`config.mk`:
```
export PLATFORM = ihp-sg13g2
export DESIGN_NAME = mammal_intc
export DESIGN_NICKNAME = d
export VERILOG_FILES = /design/src/rtl/mammal_intc.sv
export SDC_FILE = /design/constraint.sdc
export NUM_CORES = 1
export LEC_CHECK = 0
export BUFFER_PORTS_ARGS = -buffer_cell sg13g2_buf_2
export CORE_AREA = 25 25 95 98
export DETAILED_ROUTE_END_ITERATION = 8
export DIE_AREA = 0 0 120 123
export PLACE_DENSITY = 0.79
export SYNTH_ARGS = -nofsm -noshare
export SYNTH_HDL_FRONTEND = slang
export SYNTH_SLANG_ARGS = --single-unit
export TNS_END_PERCENT = 30
```
`constraint.sdc`:
```
create_clock -name clk -period 1.5 [get_ports clk]
set_clock_uncertainty 0.2 [all_clocks]
set_input_delay 0.3 -clock clk [delete_from_list [all_inputs] [get_ports clk]]
set_output_delay 0.3 -clock clk [all_outputs]
set_load 0.02 [all_outputs]
```
`src/rtl/mammal_intc.sv`:
```
// mammal_intc: priority interrupt controller for the mammal CPU.
//
// Collects NSRC edge-triggered peripheral requests and drives the single
// CPU INT line. Index 0 has the highest priority. It answers the CPU's
// one-cycle intack with a vector index.
//
// Ports:
//   clk       in   system clock, rising edge
//   reset     in   synchronous active-high reset
//   src_irq   in   [NSRC] level requests, a rising edge requests service
//   address   in   [12] CPU address bus
//   wdata     in   [16] CPU write data
//   memwt     in   CPU write strobe
//   rsel      out  address hits BASE..BASE+3 (combinational)
//   rdata     out  [16] register read data, zero when rsel=0
//   INT       out  registered interrupt request to the CPU
//   intack    in   CPU acknowledge, one cycle
//   vec_out   out  [16] winner index during acknowledge, zero otherwise
//
// Register map (offset from BASE):
//   0 MASK      R/W  1 = source enabled
//   1 PENDING   R/W1C
//   2 INSERVICE R, any write is an EOI clearing the lowest set bit
//   3 STATUS    R    {11'b0, state, 1'b0, winner}
module mammal_intc #(
    parameter int unsigned NSRC = 4,
    parameter logic [11:0] BASE = 12'hF80
) (
    input  logic            clk,
    input  logic            reset,
    input  logic [NSRC-1:0] src_irq,
    input  logic [11:0]     address,
    input  logic [15:0]     wdata,
    input  logic            memwt,
    output logic            rsel,
    output logic [15:0]     rdata,
    output logic            INT,
    input  logic            intack,
    output logic [15:0]     vec_out
);

    typedef enum logic {
        StIdle = 1'b0,
        StReq  = 1'b1
    } state_e;

    state_e          r_state;
    logic [NSRC-1:0] r_mask;
    logic [NSRC-1:0] r_pend;
    logic [NSRC-1:0] r_insvc;
    logic [NSRC-1:0] r_prev;
    logic [2:0]      r_winner;
    logic            r_int;

    logic [11:0]     w_off;
    logic            w_wr;
    logic            w_wr_mask;
    logic            w_wr_pend;
    logic            w_wr_eoi;
    logic            w_ack;
    logic [NSRC-1:0] w_rise;
    logic [NSRC-1:0] w_allow;
    logic [NSRC-1:0] w_elig;
    logic [2:0]      w_cand;
    logic            w_seen;
    logic            w_found;
    logic [NSRC-1:0] w_pend_nxt;
    logic [NSRC-1:0] w_insvc_nxt;
    logic [15:0]     w_mask_ext;
    logic [15:0]     w_pend_ext;
    logic [15:0]     w_insvc_ext;
    logic            w_unused;

    // Address decode; an address below BASE wraps to a large offset.
    assign w_off     = address - BASE;
    assign rsel      = (w_off < 12'd4);
    assign w_wr      = memwt & rsel;
    assign w_wr_mask = w_wr & (w_off[1:0] == 2'd0);
    assign w_wr_pend = w_wr & (w_off[1:0] == 2'd1);
    assign w_wr_eoi  = w_wr & (w_off[1:0] == 2'd2);
    assign w_ack     = intack & (r_state == StReq);

    assign w_rise = src_irq & ~r_prev;

    // Strict nesting: source i may interrupt only if nothing of equal or
    // higher priority is currently in service.
    always_comb begin
        w_seen  = 1'b0;
        w_allow = '0;
        for (int i = 0; i < NSRC; i++) begin
            w_seen     = w_seen | r_insvc[i];
            w_allow[i] = ~w_seen;
        end
    end

    assign w_elig = r_pend & r_mask & w_allow;

    // Lowest set index of elig wins.
    always_comb begin
        w_cand = 3'd0;
        for (int i = NSRC - 1; i >= 0; i--) begin
            if (w_elig[i]) begin
                w_cand = 3'(i);
            end
        end
    end

    // Pending: clears first, then rises, so a same-cycle set wins.
    always_comb begin
        w_pend_nxt = r_pend;
        if (w_wr_pend) begin
            w_pend_nxt = w_pend_nxt & ~wdata[NSRC-1:0];
        end
        for (int i = 0; i < NSRC; i++) begin
            if (w_ack && (r_winner == 3'(i))) begin
                w_pend_nxt[i] = 1'b0;
            end
        end
        w_pend_nxt = w_pend_nxt | w_rise;
    end

    // In-service: EOI retires the highest-priority active level, ack adds one.
    always_comb begin
        w_insvc_nxt = r_insvc;
        w_found     = 1'b0;
        if (w_wr_eoi) begin
            for (int i = 0; i < NSRC; i++) begin
                if (!w_found && r_insvc[i]) begin
                    w_insvc_nxt[i] = 1'b0;
                    w_found        = 1'b1;
                end
            end
        end
        for (int i = 0; i < NSRC; i++) begin
            if (w_ack && (r_winner == 3'(i))) begin
                w_insvc_nxt[i] = 1'b1;
            end
        end
    end

    always_ff @(posedge clk) begin
        if (reset) begin
            r_state  <= StIdle;
            r_mask   <= '0;
            r_pend   <= '0;
            r_insvc  <= '0;
            r_prev   <= '0;
            r_winner <= 3'd0;
            r_int    <= 1'b0;
        end else begin
            r_prev  <= src_irq;
            r_pend  <= w_pend_nxt;
            r_insvc <= w_insvc_nxt;
            if (w_wr_mask) begin
                r_mask <= wdata[NSRC-1:0];
            end
            unique case (r_state)
                StIdle: begin
                    if (w_elig != '0) begin
                        r_winner <= w_cand;
                        r_state  <= StReq;
                        r_int    <= 1'b1;
                    end
                end
                StReq: begin
                    // Winner stays frozen until the CPU acknowledges it.
                    if (intack) begin
                        r_state <= StIdle;
                        r_int   <= 1'b0;
                    end
                end
                default: begin
                    r_state <= StIdle;
                    r_int   <= 1'b0;
                end
            endcase
        end
    end

    assign INT     = r_int;
    assign vec_out = w_ack ? {13'b0, r_winner} : 16'h0000;

    always_comb begin
        w_mask_ext              = '0;
        w_pend_ext              = '0;
        w_insvc_ext             = '0;
        w_mask_ext[NSRC-1:0]    = r_mask;
        w_pend_ext[NSRC-1:0]    = r_pend;
        w_insvc_ext[NSRC-1:0]   = r_insvc;
    end

    always_comb begin
        rdata = 16'h0000;
        if (rsel) begin
            unique case (w_off[1:0])
                2'd0:    rdata = w_mask_ext;
                2'd1:    rdata = w_pend_ext;
                2'd2:    rdata = w_insvc_ext;
                default: rdata = {11'b0, (r_state == StReq), 1'b0, r_winner};
            endcase
        end
    end

    // Write data bits above the source count have no destination.
    assign w_unused = ^{1'b0, wdata};

endmodule

```
==> flow_metrics.py <==
metrics = {
    "routing": {
        "drt-initial-drc-count": 58,
        "total_length_of_routed_wires_um": 5000,
        "routed_wire_length_per_instance_um": 24.0,
        "final_antenna_net_count": 0,
        "vias": 1016,
        "detailedRoute.firstPassIterationCount": 4,
        "viasPerCell": 4.88,
        "drc": 0,
    },
    "global_route": {
        "grt.overflow.total": 0,
        "pin_count_of_the_biggest_net_entering_global_routing": 9,
        "grt_pass1_vias": 1082,
        "gr-usage-all-layers_pct": 4.66,
        "grt_pass1_wl_um": 7490,
        "antenna_found_initial": 0,
    },
    "synth": {
        "netlist_top_cells_area": "sg13g2_dfrbpq_1, sg13g2_buf_1, sg13g2_mux2_1",
        "synth.avg_cell_area_um2": 15.1,
        "synth_seq_cells": 20,
        "postSynthCellCount": 146,
        "synthesis.area_mm2": 0.00221,
        "synth_area_leader_cell": "sg13g2_dfrbpq_1",
        "synth_commonest_cells": "sg13g2_buf_1, sg13g2_dfrbpq_1, sg13g2_nand2_1, sg13g2_nor2b_1, sg13g2_o21ai_1",
        "synth_seq_area_share_pct": 44.3,
        "post-synth-top-count-cell": "sg13g2_buf_1",
        "yosysTopAreaCellShare_pct": 44.3,
        "yosysUniqueCellTypes": 26,
        "yosys_most_used_dff": "sg13g2_dfrbpq_1",
        "ys_warn_count": 1,
    },
    "run_status": {
        "run_status": "complete, but fails checks",
        "violations_in_the_final_reports": "negative setup slack",
    },
    "final_layout": {
        "post-route-util_pct": 60.1,
        "final_cell_area_mm2": 0.00283,
        "final_net_count": 246,
        "diode_insertion_count_for_antenna_repair": 0,
        "layout-drive-gt1-share_pct": 21.6,
        "areaGrowthSynthToFinish_pct": 28.0,
    },
    "timing": {
        "setup_slack_ns": -0.0224,
        "worst_pin_slew_ns": 0.296,
        "timing.final.max_slew_violations": 0,
        "final_period_minus_worst_setup_slack_ns": 1.52,
        "drv_fanout": 0,
        "post-route-period-util_pct": 101,
        "fmax_mhz": 657,
        "final_hold_viol_count": 0,
        "grt_setup_unrepaired": "yes",
        "setup_violations": 3,
        "hold-worst-slack_ns": 0.0665,
        "slew_headroom_pct": 88.2,
    },
    "floorplan": {
        "placeableCoreArea_mm2": 0.00470,
        "die_ar_mm2": 0.0148,
        "initial_core_util_pct": 47.0,
        "placementRows": 18,
        "die_w_um": 120,
        "design.portCount": 70,
        "fp.dieH_um": 123,
        "number_of_tap_cells_added_at_floorplan": 0,
    },
    "cts": {
        "tritoncts": "done",
        "clock-sinks": 20,
        "hold_buffers": 0,
        "depth_of_the_cts_h_tree": 2,
        "ctsLongestPathBuffers": 2,
        "root_buffer": "sg13g2_buf_2",
        "clock_buffer_count_from_cts": 5,
        "cts.reportedPaths.clkPinSlew_ns": 0.05,
        "skew_pair_late_insertion_delay_ns": 0.19,
    },
    "setup_path": {
        "setup.worst_path.end_class": "output port",
        "worstPathArrival_ns": 1.02,
        "crit_type": "input pin to output port",
        "worstPathRequired_ns": 1.00,
        "setup.worst_path.start_class": "input pin",
        "worst-path-max-fanout": 5,
    },
    "placed_design": {
        "place.detailed.hpwl_um": 4300,
        "port_buffers": 32,
        "gp_congestion": 0.590,
        "post_detailed_placement_cell_area_mm2": 0.00268,
    },
    "job": {
        "maxCapViolations": 0,
    },
    "power_and_ir_drop": {
        "power.ir.vdd_worst_v": 0.00191,
        "total_leakage_power_nw": 129,
        "power-per-cell-area_mw_per_mm2": 356,
    },
    "min_path": {
        "holdCritPathClass": "input pin to flip-flop",
    },
}
per-stage QoR:
step           power (W)  setup WS [ns]  instances  setup TNS (ns)
2_1_floorplan   0.000820       0.000342        189               0
3_3_place_gp    0.000834        -0.0412        201         -0.0777
3_5_place_dp    0.000838        -0.0900        201          -0.316
4_1_cts          0.00101        -0.0344        208         -0.0686
5_1_grt          0.00105        -0.0708        208          -0.295
6_report         0.00101        -0.0224        208         -0.0451
final timing paths:
path,start,depth (start not counted),slack [ns],end
setup / recovery,address[3],6,-0.02,rdata[4]
hold / removal,src_irq[3],2,0.07,r_prev[3]$_SDFF_PP0_
setup reg to reg,r_insvc[0]$_SDFFE_PP0P_,5,0.12,r_winner[0]$_SDFFE_PP0P_
hold reg to reg,r_prev[0]$_SDFF_PP0_,2,0.11,r_pend[0]$_SDFF_PP0_
logic make-up (layout without fill, tap and decap cells):
| logic type | after synthesis | after routing | share of synthesized area [%] |
|---|---|---|---|
| simple gates | 62 | 62 | 26.4 |
| mux | 9 | 9 | 9.20 |
| compound gates | 20 | 20 | 8.86 |
| buf+inv | 33 | 52 | 10.5 |
| other cells | 2 | 45 | 0.657 |
| flops | 20 | 20 | 44.3 |
cell type report:
class | instances | area [um^2]
clock buffer | 5 | 45.4
tie | 45 | 327
fill | 271 | 1870
timing repair buffer | 43 | 468
multi-input combinational | 91 | 987
inverter | 4 | 21.8
sequential | 20 | 980
placed cells by master, fill, tap and decap left out, types with 7 or more instances in the layout:
master	instances
sg13g2_a21oi_1	7
sg13g2_buf_1	7
sg13g2_tiehi	20
sg13g2_buf_2	35
sg13g2_nor2_1	7
sg13g2_nor2b_1	12
sg13g2_nand2b_1	7
sg13g2_mux2_1	7
sg13g2_nand2_1	12
sg13g2_tielo	25
sg13g2_o21ai_1	8
sg13g2_dfrbpq_1	20
flip-flops by register name, indices dropped and copies added, names as in the netlist:
register  cells
r_mask        4
r_prev        4
r_pend        4
r_winner      2
INT           1
r_state       1
r_insvc       4
timing repair:
action / CTS / global route
gates resized for setup: 5 / 3
setup buffers: 2 / 0
setup endpoints to repair: 5 / 6
pin swaps: 2 / 0
endpoints found under the hold margin: 0 / 0
metal layers:
metal | GRT usage, % | up-vias | routed length (um)
Metal1 | - | 569 | -
Metal2 | 12.0 | 422 | 2720
Metal3 | 7.15 | 25 | 2180
Metal4 | 0 | 0 | 97
Metal5 | 0 | - | 0
critical path, cell delays in order:
cell and delay [ns]:
sg13g2_buf_16 0.06, sg13g2_nand2b_1 0.09, sg13g2_nor4_2 0.14, sg13g2_and2_2 0.16, sg13g2_and4_2 0.19, sg13g2_buf_8 0.08
power by group:
group	switching [W]	internal, W
Clock	0.000103	0.0000662
Combinational	0.0000583	0.0000397
Sequential	0.00000595	0.000732
(Power assumes the default switching activity.)
